**src/rtl/elevator_car_ctrl_if.sv**
```systemverilog
// Request/status bundle between the button-latch stage and the car controller.
//   master : latch stage  - drives latched request vectors, receives clear pulses and status
//   slave  : car controller - consumes request vectors, drives clear pulses and status
// Signals: active_in/out_up/out_down_levels (BW), current_floor (FW),
//          moving_up, moving_down, door_open, clear_in/up/down_levels (BW).
interface elevator_car_ctrl_if #(
  parameter int unsigned BUTTONS_WIDTH = 8
);
  localparam int unsigned FW = (BUTTONS_WIDTH > 1) ? $clog2(BUTTONS_WIDTH) : 1;

  logic [BUTTONS_WIDTH-1:0] active_in_levels;
  logic [BUTTONS_WIDTH-1:0] active_out_up_levels;
  logic [BUTTONS_WIDTH-1:0] active_out_down_levels;
  logic [FW-1:0]            current_floor;
  logic                     moving_up;
  logic                     moving_down;
  logic                     door_open;
  logic [BUTTONS_WIDTH-1:0] clear_in_levels;
  logic [BUTTONS_WIDTH-1:0] clear_up_levels;
  logic [BUTTONS_WIDTH-1:0] clear_down_levels;

  modport master (
    output active_in_levels, active_out_up_levels, active_out_down_levels,
    input  current_floor, moving_up, moving_down, door_open,
    input  clear_in_levels, clear_up_levels, clear_down_levels
  );

  modport slave (
    input  active_in_levels, active_out_up_levels, active_out_down_levels,
    output current_floor, moving_up, moving_down, door_open,
    output clear_in_levels, clear_up_levels, clear_down_levels
  );
endinterface

```
**src/rtl/elevator_car_ctrl.sv**
```systemverilog
// Collective (SCAN) elevator car controller fed by a button-latch stage.
// Keeps its travel direction while requests remain ahead, stops at eligible
// floors, opens the door and pulses per-floor clears back to the latch stage.
// Ports: clk, reset (sync, active-high), [emergency_stop], bus (slave modport:
//        request vectors in; floor/motion/door status and clear pulses out).
// Optional feature: define EMERGENCY_STOP_EN to add the emergency_stop input,
// which freezes travel, door timing and trip starts while high.
module elevator_car_ctrl #(
  parameter int unsigned BUTTONS_WIDTH = 8,
  parameter int unsigned TRAVEL_CYCLES = 16,
  parameter int unsigned DOOR_CYCLES   = 32
) (
  input logic clk,
  input logic reset,
`ifdef EMERGENCY_STOP_EN
  input logic emergency_stop,
`endif
  elevator_car_ctrl_if.slave bus
);
  localparam int unsigned BW = BUTTONS_WIDTH;
  localparam int unsigned FW = (BW > 1) ? $clog2(BW) : 1;
  localparam int unsigned TW = $clog2(TRAVEL_CYCLES + 1);
  localparam int unsigned DW = $clog2(DOOR_CYCLES + 1);
  localparam logic [FW-1:0] TOP    = FW'(BW - 1);
  localparam logic [TW-1:0] T_LAST = TW'(TRAVEL_CYCLES - 1);
  localparam logic [DW-1:0] D_LAST = DW'(DOOR_CYCLES - 1);

  typedef enum logic [1:0] {ST_IDLE, ST_MOVE_UP, ST_MOVE_DOWN, ST_DOOR_OPEN} state_t;
  typedef enum logic {DIR_UP, DIR_DOWN} dir_t;

  state_t          state_q, state_d;
  dir_t            dir_q, dir_d;
  logic [FW-1:0]   floor_q, floor_d;
  logic [TW-1:0]   tcnt_q, tcnt_d;
  logic [DW-1:0]   dcnt_q, dcnt_d;
  logic [BW-1:0]   clr_in_q, clr_up_q, clr_dn_q;
  logic [BW-1:0]   clr_in_d, clr_up_d, clr_dn_d;
  logic [BW-1:0]   clr_in_p_q, clr_up_p_q, clr_dn_p_q;
  logic [BW-1:0]   prev_in_q, prev_up_q, prev_dn_q;
  logic [BW-1:0]   prev_in_d, prev_up_d, prev_dn_d;
  logic            moving_up_q, moving_down_q, door_q;

  logic            stall;
`ifdef EMERGENCY_STOP_EN
  assign stall = emergency_stop;
`else
  assign stall = 1'b0;
`endif

  // Requests with bits hidden for the two cycles after we pulsed their clear
  logic [BW-1:0] in_e, up_e, dn_e, req_e;
  assign in_e  = bus.active_in_levels       & ~(clr_in_q | clr_in_p_q);
  assign up_e  = bus.active_out_up_levels   & ~(clr_up_q | clr_up_p_q);
  assign dn_e  = bus.active_out_down_levels & ~(clr_dn_q | clr_dn_p_q);
  assign req_e = in_e | up_e | dn_e;

  // Floor under evaluation: the arrival floor while moving, else the current one
  logic [FW-1:0] eval_floor;
  logic          eval_up;
  always_comb begin
    eval_floor = floor_q;
    eval_up    = (dir_q == DIR_UP);
    if (state_q == ST_MOVE_UP) begin
      eval_up    = 1'b1;
      eval_floor = (floor_q == TOP) ? floor_q : floor_q + FW'(1);
    end else if (state_q == ST_MOVE_DOWN) begin
      eval_up    = 1'b0;
      eval_floor = (floor_q == '0) ? floor_q : floor_q - FW'(1);
    end
  end

  // Service eligibility at eval_floor; hall calls against the direction wait
  // unless nothing lies further on that side
  logic          above, below, hit_in, hit_up, hit_dn, hit_any;
  logic          fresh_in, fresh_up, fresh_dn;
  logic [BW-1:0] onehot;
  assign above   = |((req_e >> eval_floor) >> 1);
  assign below   = |(req_e & ((BW'(1) << eval_floor) - BW'(1)));
  assign hit_in  = in_e[eval_floor];
  assign hit_up  = up_e[eval_floor] & (eval_up | ~below);
  assign hit_dn  = dn_e[eval_floor] & (~eval_up | ~above);
  assign hit_any = hit_in | hit_up | hit_dn;
  assign onehot  = BW'(1) << eval_floor;
  assign fresh_in = hit_in & ~prev_in_q[eval_floor];
  assign fresh_up = hit_up & ~prev_up_q[eval_floor];
  assign fresh_dn = hit_dn & ~prev_dn_q[eval_floor];

  // Next-state and registered-output decode
  logic stop_here;
  always_comb begin
    state_d   = state_q;
    dir_d     = dir_q;
    floor_d   = floor_q;
    tcnt_d    = tcnt_q;
    dcnt_d    = dcnt_q;
    clr_in_d  = '0;
    clr_up_d  = '0;
    clr_dn_d  = '0;
    stop_here = 1'b0;
    prev_in_d = stall ? prev_in_q : in_e;
    prev_up_d = stall ? prev_up_q : up_e;
    prev_dn_d = stall ? prev_dn_q : dn_e;
    if (!stall) begin
      case (state_q)
        ST_IDLE: begin
          if (hit_any) begin
            stop_here = 1'b1;
          end else if (eval_up ? above : below) begin
            state_d = eval_up ? ST_MOVE_UP : ST_MOVE_DOWN;
            tcnt_d  = '0;
          end else if (eval_up ? below : above) begin
            state_d = eval_up ? ST_MOVE_DOWN : ST_MOVE_UP;
            dir_d   = eval_up ? DIR_DOWN : DIR_UP;
            tcnt_d  = '0;
          end
        end
        ST_MOVE_UP, ST_MOVE_DOWN: begin
          if (tcnt_q == T_LAST) begin
            tcnt_d  = '0;
            floor_d = eval_floor;
            if (hit_any) begin
              stop_here = 1'b1;
            end else if (!(eval_up ? above : below)) begin
              state_d = ST_IDLE;
            end
          end else begin
            tcnt_d = tcnt_q + TW'(1);
          end
        end
        ST_DOOR_OPEN: begin
          // A fresh press at this floor is served in place and holds the door
          if (fresh_in | fresh_up | fresh_dn) begin
            dcnt_d   = '0;
            clr_in_d = fresh_in ? onehot : '0;
            clr_up_d = fresh_up ? onehot : '0;
            clr_dn_d = fresh_dn ? onehot : '0;
          end else if (dcnt_q == D_LAST) begin
            state_d = ST_IDLE;
          end else begin
            dcnt_d = dcnt_q + DW'(1);
          end
        end
        default: state_d = ST_IDLE;
      endcase
      if (stop_here) begin
        state_d  = ST_DOOR_OPEN;
        dcnt_d   = '0;
        clr_in_d = hit_in ? onehot : '0;
        clr_up_d = hit_up ? onehot : '0;
        clr_dn_d = hit_dn ? onehot : '0;
      end
    end
  end

  // State and output registers
  always_ff @(posedge clk) begin
    if (reset) begin
      state_q       <= ST_IDLE;
      dir_q         <= DIR_UP;
      floor_q       <= '0;
      tcnt_q        <= '0;
      dcnt_q        <= '0;
      clr_in_q      <= '0;
      clr_up_q      <= '0;
      clr_dn_q      <= '0;
      clr_in_p_q    <= '0;
      clr_up_p_q    <= '0;
      clr_dn_p_q    <= '0;
      prev_in_q     <= '0;
      prev_up_q     <= '0;
      prev_dn_q     <= '0;
      moving_up_q   <= 1'b0;
      moving_down_q <= 1'b0;
      door_q        <= 1'b0;
    end else begin
      state_q       <= state_d;
      dir_q         <= dir_d;
      floor_q       <= floor_d;
      tcnt_q        <= tcnt_d;
      dcnt_q        <= dcnt_d;
      clr_in_q      <= clr_in_d;
      clr_up_q      <= clr_up_d;
      clr_dn_q      <= clr_dn_d;
      clr_in_p_q    <= clr_in_q;
      clr_up_p_q    <= clr_up_q;
      clr_dn_p_q    <= clr_dn_q;
      prev_in_q     <= prev_in_d;
      prev_up_q     <= prev_up_d;
      prev_dn_q     <= prev_dn_d;
      moving_up_q   <= (state_d == ST_MOVE_UP);
      moving_down_q <= (state_d == ST_MOVE_DOWN);
      door_q        <= (state_d == ST_DOOR_OPEN);
    end
  end

  assign bus.current_floor     = floor_q;
  assign bus.moving_up         = moving_up_q;
  assign bus.moving_down       = moving_down_q;
  assign bus.door_open         = door_q;
  assign bus.clear_in_levels   = clr_in_q;
  assign bus.clear_up_levels   = clr_up_q;
  assign bus.clear_down_levels = clr_dn_q;
endmodule

```
**src/flat_wrapper.sv**
```systemverilog
// flat-port wrapper written by rule: the top's interface ports become plain ports
module elevator_car_ctrl_flat 
#(
  parameter int unsigned BUTTONS_WIDTH = 8,
  parameter int unsigned TRAVEL_CYCLES = 16,
  parameter int unsigned DOOR_CYCLES   = 32
)
  (clk, reset, bus_active_in_levels, bus_active_out_up_levels, bus_active_out_down_levels, bus_current_floor, bus_moving_up, bus_moving_down, bus_door_open, bus_clear_in_levels, bus_clear_up_levels, bus_clear_down_levels);
  elevator_car_ctrl_if #(.BUTTONS_WIDTH(BUTTONS_WIDTH)) bus_i ();
  input logic clk;
  input logic reset;
  input wire logic [$bits(bus_i.active_in_levels)-1:0] bus_active_in_levels;
  input wire logic [$bits(bus_i.active_out_up_levels)-1:0] bus_active_out_up_levels;
  input wire logic [$bits(bus_i.active_out_down_levels)-1:0] bus_active_out_down_levels;
  output wire logic [$bits(bus_i.current_floor)-1:0] bus_current_floor;
  output wire logic [$bits(bus_i.moving_up)-1:0] bus_moving_up;
  output wire logic [$bits(bus_i.moving_down)-1:0] bus_moving_down;
  output wire logic [$bits(bus_i.door_open)-1:0] bus_door_open;
  output wire logic [$bits(bus_i.clear_in_levels)-1:0] bus_clear_in_levels;
  output wire logic [$bits(bus_i.clear_up_levels)-1:0] bus_clear_up_levels;
  output wire logic [$bits(bus_i.clear_down_levels)-1:0] bus_clear_down_levels;
  assign bus_i.active_in_levels = bus_active_in_levels;
  assign bus_i.active_out_up_levels = bus_active_out_up_levels;
  assign bus_i.active_out_down_levels = bus_active_out_down_levels;
  assign bus_current_floor = bus_i.current_floor;
  assign bus_moving_up = bus_i.moving_up;
  assign bus_moving_down = bus_i.moving_down;
  assign bus_door_open = bus_i.door_open;
  assign bus_clear_in_levels = bus_i.clear_in_levels;
  assign bus_clear_up_levels = bus_i.clear_up_levels;
  assign bus_clear_down_levels = bus_i.clear_down_levels;
  elevator_car_ctrl #(.BUTTONS_WIDTH(BUTTONS_WIDTH), .TRAVEL_CYCLES(TRAVEL_CYCLES), .DOOR_CYCLES(DOOR_CYCLES)) u_core (.clk(clk), .reset(reset), .bus(bus_i));
endmodule
```
**config.mk**
```make
export PLATFORM = ihp-sg13g2
export DESIGN_NAME = elevator_car_ctrl_flat
export DESIGN_NICKNAME = d
export VERILOG_FILES = /design/src/rtl/elevator_car_ctrl_if.sv /design/src/rtl/elevator_car_ctrl.sv /design/src/flat_wrapper.sv
export SDC_FILE = /design/constraint.sdc
export NUM_CORES = 1
export LEC_CHECK = 0
export BUFFER_PORTS_ARGS = -buffer_cell sg13g2_buf_1
export CORE_MARGIN = 20
export CORE_UTILIZATION = 63
export DETAILED_ROUTE_END_ITERATION = 10
export PLACE_DENSITY_LB_ADDON = 0.1
export SLEW_MARGIN = 0
export SYNTH_ARGS = -nofsm -noshare
export SYNTH_HDL_FRONTEND = slang
export SYNTH_SLANG_ARGS = --single-unit
```
**constraint.sdc**
```tcl
create_clock -name clk -period 2.8 [get_ports clk]
set_input_delay 0.14 -clock clk [delete_from_list [all_inputs] [get_ports clk]]
set_output_delay 0.14 -clock clk [all_outputs]
set_load 0.05 [all_outputs]
```
## Word level (Yosys, flattened, before mapping)

Index checks and enable logic that the tools add are counted.

- Bits in registers: 92
- Input port bits: 26
- Output and inout port bits: 30
- Logic and storage cells: 138

- Add/sub/neg operators: 5
- Order comparisons: 1
- Equal/unequal tests: 12
- Shifts and indexed selects: 2
- Multiplexer cells: 58
- Bitwise operators: 32
- Reduce and logical (&&, ||, !) cells: 11

Operators with widths:

| kind | number |
|---|---|
| $mux 8 | 15 |
| $or 8x8->8 | 5 |
| $and 8x8->8 | 4 |
| $not 8->8 | 3 |
| $mux 2 | 11 |
| $mux 5 | 4 |
| $bmux 1 s3 | 6 |
| $mux 1 | 13 |
| $mux 3 | 4 |
| $mux 6 | 2 |
| $pmux 5 s2 | 1 |
| $not 1->1 | 9 |
| $eq 2x2->1 const B | 4 |
| $reduce_or 8->1 | 1 |
| $shl 1x3->8 const A | 1 |
| $shr 8x3->8 | 1 |
| $sub 8x1->8 const B | 1 |
| $reduce_or 7->1 | 1 |
| $add 6x1->6 const B | 1 |
| $eq 6x5->1 const B | 1 |
| $or 1x1->1 | 6 |
| $pmux 2 s3 | 1 |
| $add 5x1->5 const B | 1 |
| $and 1x1->1 | 5 |
| 17 further kinds | 20 |

## Longest topological paths before layout

Gate-level depths: netlist of the first run.

- Depth in word-level cells: 18
- Gate-level depth with buffers: 14
- Gate-level depth less buffers: 10

## Least setup slack after synthesis of the first run

Ideal clock, no wire load.

- Kind: reg2reg
- Start point: register u_core.floor_q[1], in the netlist u_core.bus.current_floor[1]
- End point: register u_core.state_q[0]
- Library setup time: 0.127 ns
- Arrival time: 1.948 ns
- Required time: 2.673 ns
- Setup slack: 0.725 ns
- Cell stages (with the launch flop): 14
- Buffers on the path: 3
- Period minus slack after synthesis: 2.075 ns
- Path through: dfrbpq_1 -> buf_2 -> nor2b_1 -> mux2_1 -> a221oi_1 -> buf_2 -> a21o_1 -> a21o_1 -> a21o_2 -> a221oi_1 -> buf_4 -> mux2_1 -> o21ai_1 -> a21oi_1

- Word-level cells in the longest chain between the ends: 17
- Elaborated cells between the ends (all ways): 56
- Classes of those cells: add/sub: 3; eq/ne: 1; shift: 2; mux: 30; bitwise: 17; reduce/logical: 3

RTL lines:

| item | line | RTL |
|---|---|---|
| start, declared | elevator_car_ctrl.sv:33 | `logic [FW-1:0] floor_q, floor_d;` |
| start signal, assigned | elevator_car_ctrl.sv:178 | `floor_q <= floor_d;` |
| $sub 3x1->3 / $logic_not 3->1 (equally long branches) | elevator_car_ctrl.sv:68 | `eval_floor = (floor_q == '0) ? floor_q : floor_q - FW'(1);` |
| $mux 3 | elevator_car_ctrl.sv:68 |  |
| $mux 3 | elevator_car_ctrl.sv:66 | `end else if (state_q == ST_MOVE_DOWN) begin` |
| $mux 3 (*) | elevator_car_ctrl.sv:63 | `if (state_q == ST_MOVE_UP) begin` |
| $shl 1x3->8 | elevator_car_ctrl.sv:78 | `assign below = \|(req_e & ((BW'(1) << eval_floor) - BW'(1)));` |
| $sub 8x1->8 | elevator_car_ctrl.sv:78 |  |
| $and 8x8->8 | elevator_car_ctrl.sv:78 |  |
| $reduce_or 8->1 | elevator_car_ctrl.sv:78 |  |
| $not 1->1 | elevator_car_ctrl.sv:80 | `assign hit_up = up_e[eval_floor] & (eval_up \| ~below);` |
| $or 1x1->1 | elevator_car_ctrl.sv:80 |  |
| $and 1x1->1 | elevator_car_ctrl.sv:80 |  |
| $and 1x1->1 / $or 1x1->1 (equally long branches) | elevator_car_ctrl.sv:85, elevator_car_ctrl.sv:82 |  |
| $or 1x1->1, on equally long branches | elevator_car_ctrl.sv:132, elevator_car_ctrl.sv:82 |  |
| $or 1x1->1 (tied with other cells) | elevator_car_ctrl.sv:132 | `if (fresh_in \| fresh_up \| fresh_dn) begin` |
| $mux 2 (tied with other cells) | elevator_car_ctrl.sv:132 |  |
| $pmux 2 s3 / $pmux 1 s2 (equally long branches) | elevator_car_ctrl.sv:104 | `case (state_q)` |
| $mux 2 (*) | elevator_car_ctrl.sv:145 | `if (stop_here) begin` |
| end signal, assigned | elevator_car_ctrl.sv:176 | `state_q <= state_d;` |
| end, declared | elevator_car_ctrl.sv:31 | `state_t state_q, state_d;` |

Every way passes the cells marked *; elsewhere a longest branch is shown, timed or not. The select of a mux whose other input is x is not followed.
A chain may end at the register's enable or synchronous reset.

## Worst setup path after layout of the first run

- Start point: register u_core.state_q[1]
- End point: register u_core.dcnt_q[4]

- Word-level cells in the longest chain between the ends: 16
- Elaborated cells between the ends (all ways): 51
- Classes of those cells: add/sub: 1; eq/ne: 4; shift: 2; mux: 20; bitwise: 18; reduce/logical: 6

RTL lines:

| item | line | RTL |
|---|---|---|
| $eq 2x2->1 | elevator_car_ctrl.sv:66, elevator_car_ctrl.sv:104 |  |
| $mux 3 | elevator_car_ctrl.sv:66 |  |
| $mux 3 | elevator_car_ctrl.sv:63 |  |
| $shl 1x3->8 | elevator_car_ctrl.sv:78 |  |
| $sub 8x1->8 | elevator_car_ctrl.sv:78 |  |
| $and 8x8->8 | elevator_car_ctrl.sv:78 |  |
| $reduce_or 8->1 | elevator_car_ctrl.sv:78 |  |
| $not 1->1 | elevator_car_ctrl.sv:80 |  |
| $or 1x1->1 | elevator_car_ctrl.sv:80 |  |
| $and 1x1->1 | elevator_car_ctrl.sv:80 |  |
| $or 1x1->1 (2 in series) | elevator_car_ctrl.sv:82 | `assign hit_any = hit_in \| hit_up \| hit_dn;` |
| $mux 1 | elevator_car_ctrl.sv:106, elevator_car_ctrl.sv:121 |  |
| $mux 1 | elevator_car_ctrl.sv:118 | `if (tcnt_q == T_LAST) begin` |
| $pmux 1 s2 | elevator_car_ctrl.sv:104 |  |
| $reduce_or 2->1 (no line) | n/a |  |
| end signal, assigned | elevator_car_ctrl.sv:180 | `dcnt_q <= dcnt_d;` |
| end, declared | elevator_car_ctrl.sv:35 | `logic [DW-1:0] dcnt_q, dcnt_d;` |

Several ways; a longest one is shown, not always the timed one. The select of a mux whose other input is x is not followed.

==> results.cfg, run 1 <==
[final_layout]
drive_above_1_share = 0.0364
area_growth_pct = 18.4
n_antenna_cell = 0
fin_area_sq_um = 10300
final_nets = 739
fin_cells = 715
n_fill_cell = 566
layout_common_cells = dfrbpq_1, tiehi, buf_1

[clocking]
post-cts-setup-buffer-count = 0
clkSlewWorstSetupHoldPaths_ns = 0.03
cts.repair.resized = 0
cts_root_buf = buf_4
cts_buffer_depth = 2
h-tree-depth = 4
worst_skew_pair.late_latency_ns = 0.34
cts_buffers = 17
clock-sinks = 92
cts_tree = built
holdBufCountCts = 14

[logic_synthesis]
yosys_warnings = 1
ys_types = 35
synth.area.top_cells = dfrbpq_1, nor2_1, nand2_1
syn_area_sq_um = 8710
ys_ff_latch = 92
synth_top_cell_by_area = dfrbpq_1
netlist_instances = 530
synth_top_cell_area_share = 0.518
syn_area_per_cell_sq_um = 16.4
ys_seq_area_frac = 0.518

[worst_setup_path]
endpoint_kind = flip-flop
worstSetupStartpointType = flip-flop
rr_worst_depth = 11
cp_cell_sequence = buf_2 -> buf_1 -> nand3b_1 -> o21ai_1 -> a21oi_1 -> a21o_1 -> a22oi_1 -> a221oi_1 -> buf_1 -> o21ai_1 -> nor3_1
cp_max_fo = 8
worst_ep_required_time_ns = 3.00
r2r_end = u_core.dcnt_q[4]
crit_type = flip-flop to flip-flop
arrival_ns = 2.73
r2r_start = u_core.state_q[1]
max_stage_delay_ns = 0.37
r2r_setup_slack_ns = 0.27
crit_slowest_cell = o21ai_1

[timing]
drv_fanout = 1
setup_tns_ns = 0
worstMarginPinSlew_ns = 0.539
rsz0062_at_grt = no
hold_viol = 0
fmax_ghz = 0.395
fin_crit_sh = 0.904
skew_ns = 0.00708
relSlewSlack = 0.785
setup_violations = 0
layout_min_cycle_time_ns = 2.53
whs_ns = 0.00669
final_max_slew_viol_count = 0
worst_slack_ns = 0.268

[power]
p_leak_nw = 241
power_per_cell_area_nw_per_um2 = 360
ir_drop_uv = 6460

[floorplan]
start_util = 0.655
die_area_sq_um = 24800
coreArea_sq_um = 13300
die_y_um = 158
pin_count = 56
placementRows = 30
n_tap_cell = 0
fp.dieW_um = 158

[global_route]
grt_max_degree = 17
grt_pass1_vias = 4188
grt_pass1_wl_mm = 26.8
antenna_found_initial = 0
grt_use_total = 0.0959
overflow = 0

[min_path]
hold_start = bus_active_out_up_levels[5]
min_path_type = input port to flip-flop
min_path_cells = 3
holdPathEnd = u_core.prev_up_q[5]

[place]
place_hpwl_mm = 13.4
dp_cells = 680
gp_congestion = 0.524
place_area_sq_um = 9660
port_buffers = 55
pre_cts_slack_ns = 0.370

[route]
vias_per_cell = 5.92
ant_nets = 0
dr.first_iter.drc_count = 307
dr_total_vias = 4234
first_pass_iters = 4
wirelength_mm = 17.1
wl_per_cell_um = 23.9
drc_errors = 0

[run]
maxCapViolCount = 0

[run_status]
status = complete, but fails checks
violations = max-fanout violations
sequential cells by signal, indices dropped and copies added, names as in the netlist, 8 cells and up:
signal and count:
u_core.clr_up_p_q 8, u_core.prev_up_q 8, u_core.clr_in_p_q 8, u_core.bus.clear_down_levels 8
u_core.bus.clear_in_levels 8, u_core.clr_dn_p_q 8, u_core.prev_dn_q 8, u_core.prev_in_q 8
u_core.bus.clear_up_levels 8
synthesized netlist by cell type, drive strengths merged:
master	count
nand3	10
and3	4
xnor2	3
nor2b	39
o21ai	32
tiehi	1
mux2	16
nand3b	8
a22oi	22
a21o	14
nor2	80
a21oi	22
a221oi	18
nor4	2
xor2	1
and4	3
nor3	13
dfrbpq	92
mux4	2
inv	29
or3	2
nand2	60
buf	32
and2	13
nand2b	7
nand4	5
per-stage QoR:
| step | power (mW) | utilization |
|---|---|---|
| 2_1_floorplan | 2.76 | - |
| 3_3_place_gp | 2.91 | 0.728 |
| 3_5_place_dp | 2.94 | 0.728 |
| 4_1_cts | 3.70 | 0.776 |
| 5_1_grt | 3.85 | 0.776 |
| 6_report | 3.71 | 0.776 |
power by group:
group | switching, mW | total (mW) | internal (mW)
registers | 0.0401 | 1.94 | 1.90
logic | 0.629 | 1.02 | 0.395
clock network | 0.316 | 0.752 | 0.435
layer usage:
layer	track usage	wire, um	up-vias
Metal5	0	57	-
Metal4	0.00205	1090	4
Metal3	0.140	7000	174
Metal2	0.256	8920	1904
Metal1	-	-	2152
layout make-up:
| class | count | area [sq um] | area share |
|---|---|---|---|
| clock buffers | 17 | 392 | 0.0380 |
| multi-input cells | 376 | 3660 | 0.355 |
| flip-flops and latches | 92 | 4510 | 0.437 |
| tie cells | 92 | 668 | 0.0648 |
| clock inverters | 4 | 21.8 | 0.00211 |
| inverters | 29 | 158 | 0.0153 |
| repair buffers | 105 | 896 | 0.0870 |
worst max-delay path: cells and delay by family (launching register included):
kind            cells  cell delay [ns]
compound gates      6             1.40
buf+inv             3             0.44
flops               1             0.27
simple gates        2             0.29
cell families after synthesis:
| logic type | count (synthesis) | share of synthesized area |
|---|---|---|
| buffers and inverters | 61 | 0.0607 |
| flip-flops | 92 | 0.518 |
| multiplexers | 18 | 0.0421 |
| AND/OR/NAND/NOR | 246 | 0.238 |
| XOR/XNOR | 4 | 0.00667 |
| other | 1 | 0.000834 |
| AO/OA/AOI/OAI | 108 | 0.134 |
worst max-delay path by stage:
stage | startpoint | end | slack (ns) | cells past startpoint
finish | u_core.state_q[1] | u_core.dcnt_q[4] | 0.27 | 11
global route | u_core.state_q[1] | u_core.dcnt_q[4] | 0.13 | 11
CTS | u_core.state_q[1] | u_core.dcnt_q[0] | 0.36 | 11
detailed placement | u_core.state_q[1] | u_core.dcnt_q[4] | 0.37 | 11
global placement | u_core.state_q[0] | u_core.state_q[0] | 0.40 | 12
floorplan | u_core.bus.current_floor[1] | u_core.state_q[0] | 0.73 | 13
Note: power is estimated with default switching activity, not from simulation.
==> run 2: changes to the inputs <==
- ABC_AREA: unset -> 1
- CORE_UTILIZATION: 63 -> 62
==> run 2 against run 1 <==
The run still ends with max-fanout violations unresolved. Clock-buffer cell count did not move. Largest power group unchanged. Critical endpoint is now u_core.dcnt_q[2]. Worst setup slack improved by 0.093 ns. Critical path type unchanged. Sequential share of layout area rose by 2.1 points. Fmax rose by 3.8%.
==> results.cfg, run 2 <==
[timing]
relSlewSlack = 0.870
rsz0062_at_grt = no
skew_ns = 0.00874
layout_min_cycle_time_ns = 2.44
worstMarginPinSlew_ns = 0.325
fin_crit_sh = 0.871
hold_viol = 0
drv_fanout = 1
final_max_slew_viol_count = 0
setup_violations = 0
worst_slack_ns = 0.361
fmax_ghz = 0.410
whs_ns = 0.0126
setup_tns_ns = 0

[route]
dr.first_iter.drc_count = 162
wl_metal3_mm = 6.18
wirelength_mm = 15.0
first_pass_iters = 4
ant_nets = 0
wl_metal4_um = 353
wl_metal2_mm = 8.41
drc_errors = 0
vias_per_cell = 5.33
wl_per_cell_um = 21.1
dr_total_vias = 3771

[floorplan]
pin_count = 56
die_area_sq_um = 24200
die_y_um = 155
placementRows = 29
fp.dieW_um = 155
n_tap_cell = 0
coreArea_sq_um = 12600
start_util = 0.654

[final_layout]
layout_common_cells = nor2_1, dfrbpq_1, tiehi
fin_area_sq_um = 9820
final_nets = 732
final_common_cell = nor2_1
area_growth_pct = 19.0
fin_cells = 708
n_antenna_cell = 0
drive_above_1_share = 0.103
final_util = 0.778
n_fill_cell = 553

[clocking]
cts_buffers = 17
holdBufCountCts = 8
post-cts-setup-buffer-count = 0
cts_buffer_depth = 2
worst_skew_pair.late_latency_ns = 0.34
h-tree-depth = 4
cts_tree = built
clkSlewWorstSetupHoldPaths_ns = 0.04
clock-sinks = 92
cts_root_buf = buf_4
cts.repair.resized = 0

[run]
maxCapViolCount = 0

[global_route]
antenna_found_initial = 0
overflow = 0
grt_use_total = 0.0887
grt_pass1_wl_mm = 23.8
grt_max_degree = 17
grt_pass1_vias = 3793

[worst_setup_path]
cp_max_fo = 8
crit_type = flip-flop to flip-flop
arrival_ns = 2.65
worst_ep_required_time_ns = 3.01
endpoint_kind = flip-flop
worstSetupStartpointType = flip-flop

[logic_synthesis]
netlist_instances = 531
ys_types = 32
synth_top_cell_by_area = dfrbpq_1
syn_area_per_cell_sq_um = 15.6
synth_top_cell_area_share = 0.546
syn_area_sq_um = 8260
ys_ff_latch = 92
synth.area.top_cells = dfrbpq_1, nor2_1, nand2_1
synth_ff_type = dfrbpq_1
synthTopCellsByCount = nor2_1, dfrbpq_1, nand2_1
yosys_warnings = 1
ys_seq_area_frac = 0.546
synth.most_common_cell = nor2_1

[min_path]
min_path_type = input port to flip-flop

[place]
place_hpwl_mm = 11.9
gp_congestion = 0.505
port_buffers = 55
place_area_sq_um = 9250
pre_cts_slack_ns = 0.437
dp_cells = 677

[power]
p_total_mw = 3.42
power_per_cell_area_nw_per_um2 = 348
ir_drop_uv = 7790
p_leak_nw = 226

[run_status]
violations = max-fanout violations
status = complete, but fails checks
-- run 2: changes by cell type after synthesis, moves of 16 or more --
cell / before / now
mux2_1: 16 / 0
o21ai_1: 32 / 16
a221oi_1: 18 / 1
nand3_1: 10 / 29
nand2_2: 1 / 26
nor2_1: 79 / 112
nand3b_1: 8 / 24
nor2b_1: 38 / 4
inv_1: 29 / 58
-- run 2: path summary, 6_finish.rpt --
kind | start | endpoint | cells after the start | slack [ns]
worst min-delay path | bus_active_out_down_levels[0] | u_core.prev_dn_q[0] | 3 | 0.01
worst max register to register | u_core.state_q[1] | u_core.dcnt_q[2] | 19 | 0.36
worst max-delay path | u_core.state_q[1] | u_core.dcnt_q[2] | 19 | 0.36
worst min register to register | u_core.bus.clear_in_levels[3] | u_core.clr_in_p_q[3] | 2 | 0.28
-- run 2: critical path, stage by stage, from the launching register on --
cell      delay (ns)
dfrbpq_1        0.27
xnor2_1         0.29
nor2_1          0.08
nand2b_1        0.06
nand2_2         0.12
nor2_2          0.17
buf_1           0.19
inv_1           0.12
o21ai_1         0.11
nor3_1          0.06
nor2_1          0.11
nand2_2         0.08
nor2_1          0.08
nor2b_2         0.05
nand3_1         0.08
nand2_2         0.08
buf_1           0.17
nand2_1         0.06
nand2_1         0.06
nor2_2          0.06
-- run 2: logic make-up (layout without fill, tap and decap cells) --
kind of cell              Yosys count  after routing  share of synthesized area
and+or+nand+nor                   307            307                      0.324
AOI/OAI and AO/OA                  48             48                     0.0569
DFF                                92             92                      0.546
xor gates and xnor gates            3              3                    0.00527
buffers and inverters              80            166                     0.0668
other                               1             92                   0.000879
-- run 2: routing by layer --
metal,vias to the layer above,part of all wire,track usage
Metal1,2001,-,-
Metal2,1674,0.56,0.239
Metal3,93,0.41,0.129
Metal4,3,0.024,0
Metal5,-,0.0014,0
-- run 2: cell type report --
cell class,count,area [sq um],area share
Sequential cell,92,4510,0.459
Multi-Input combinational cell,358,3190,0.325
Timing Repair Buffer,82,688,0.0700
Tie cell,92,668,0.0680
Clock buffer,17,392,0.0399
Inverter,63,356,0.0362
Clock inverter,4,21.8,0.00222
-- run 2: report_power, final --
| group | internal (mW) | switching, mW |
|---|---|---|
| Combinational | 0.222 | 0.507 |
| Clock | 0.435 | 0.319 |
| Sequential | 1.90 | 0.0385 |
| Total | 2.56 | 0.865 |
==> run 3: changes to the inputs <==
- REMOVE_ABC_BUFFERS: unset -> 1
==> run 3 against run 2 <==
The flow still finishes with violations (max-fanout violations). First-iteration DRC count increased by 30%. Cell count rose by 1.3%. Fmax fell by 0.34%. Core utilization is 1.2 points higher. Routed wire length is 1.6% higher. Critical path type unchanged. Critical endpoint unchanged.
==> results.cfg, run 3 (synthesized netlist as in run 2, its figures left out) <==
[timing]
setup_violations = 0
relSlewSlack = 0.856
final_max_slew_viol_count = 0
worstMarginPinSlew_ns = 0.361
fmax_ghz = 0.409
skew_ns = 0.00696
layout_min_cycle_time_ns = 2.45
setup_tns_ns = 0
worst_slack_ns = 0.353
drv_fanout = 1
whs_ns = 0.0166
hold_viol = 0
fin_crit_sh = 0.874
rsz0062_at_grt = no

[final_layout]
fin_area_sq_um = 9980
area_growth_pct = 20.8
layout_common_cells = nor2_1, dfrbpq_1, tiehi
fin_cells = 717
n_antenna_cell = 0
final_nets = 741
final_common_cell = nor2_1
n_fill_cell = 515
drive_above_1_share = 0.100

[run_status]
status = complete, but fails checks
violations = max-fanout violations

[power]
ir_drop_uv = 20600
power_per_cell_area_nw_per_um2 = 344
p_leak_nw = 225

[worst_setup_path]
worst_ep_required_time_ns = 3.03
crit_type = flip-flop to flip-flop
r2r_setup_slack_ns = 0.35
cp_max_fo = 8
worstSetupStartpointType = flip-flop
arrival_ns = 2.68
endpoint_kind = flip-flop

[clocking]
cts_buffers = 17
h-tree-depth = 4
clkSlewWorstSetupHoldPaths_ns = 0.03
cts_tree = built
worst_skew_pair.late_latency_ns = 0.34
post-cts-setup-buffer-count = 0
cts_buffer_depth = 2
clock-sinks = 92
cts_root_buf = buf_4

[route]
drc_errors = 0
ant_nets = 0
wl_per_cell_um = 21.2
dr_total_vias = 3864
vias_per_cell = 5.39
wirelength_mm = 15.2
first_pass_iters = 4
dr.first_iter.drc_count = 211

[run]
maxCapViolCount = 0

[global_route]
grt_pass1_wl_mm = 23.9
grt_max_degree = 17
grt_pass1_vias = 3858
grt_use_total = 0.0882
antenna_found_initial = 0
overflow = 0

[floorplan]
pin_count = 56
fp.dieW_um = 155
die_area_sq_um = 24200
coreArea_sq_um = 12600
n_tap_cell = 0
start_util = 0.654
die_y_um = 155
placementRows = 29

[place]
port_buffers = 55
place_area_sq_um = 9240
place_hpwl_mm = 11.7
dp_cells = 676
pre_cts_slack_ns = 0.400
gp_congestion = 0.519

[min_path]
min_path_type = input port to flip-flop
## run 3: changes by cell type in the layout (fill, tap and decap cells not counted), sizes merged
cell / before / now
dlygate4sd3: 10 / 20
buf: 89 / 88
## run 3: report_power, final
part | switching [mW] | total [mW] | internal (mW)
registers | 0.0363 | 1.94 | 1.90
clock network | 0.316 | 0.752 | 0.435
logic | 0.514 | 0.743 | 0.229
total | 0.866 | 3.43 | 2.56
## run 3: critical path, cell delays in order, from the launching register on
cell and delay (ns):
dfrbpq_1 0.26, xnor2_1 0.25, nand2_2 0.07, nand2_2 0.06, nor3_2 0.23, nor2_2 0.15, buf_1 0.18, inv_1 0.11
o21ai_1 0.07, nor3_1 0.13, nor2_1 0.09, nand2_2 0.05, nor2_1 0.04, nor2b_2 0.07, nand3_1 0.17, nand2_2 0.08
buf_1 0.18, nand2_1 0.08, nand2_1 0.05, nor2_2 0.03
## run 3: final cells by class
| type | instances | area (sq um) | share of cell area |
|---|---|---|---|
| Clock inverter | 4 | 21.8 | 0.00218 |
| Tie cell | 92 | 668 | 0.0669 |
| Timing Repair Buffer | 91 | 842 | 0.0844 |
| Multi-Input combinational cell | 358 | 3190 | 0.320 |
| Sequential cell | 92 | 4510 | 0.452 |
| Clock buffer | 17 | 392 | 0.0393 |
| Inverter | 63 | 356 | 0.0356 |
## run 3: final timing paths
path                                                  start             endpoint  cells past startpoint
worst max-delay path                      u_core.state_q[1]     u_core.dcnt_q[2]                     19
worst min-delay path            bus_active_out_up_levels[2]  u_core.prev_up_q[2]                      3
worst max register to register            u_core.state_q[1]     u_core.dcnt_q[2]                     19
worst min register to register             u_core.dcnt_q[5]     u_core.dcnt_q[5]                      2
## run 3: stage by stage
stage	utilization	total power [mW]
6_report	0.790	3.43
4_1_cts	0.786	3.43
3_5_place_dp	0.732	2.67
5_1_grt	0.790	3.57
3_3_place_gp	0.732	2.64
2_1_floorplan	-	2.48
## run 3: per-layer routing
metal	part of all wire	track usage	vias to the layer above	routed length, um
Metal1	-	-	2023	-
Metal2	0.54	0.230	1688	8180
Metal3	0.41	0.129	151	6190
Metal4	0.055	0.00689	2	836
Metal5	0.00013	0	-	2
## run 3: timing repair
item                                    CTS  global route
endpoints found under the setup margin    0             0
resized for setup                         0             0
endpoints found under the hold margin    17             3
hold buffers                             17             3
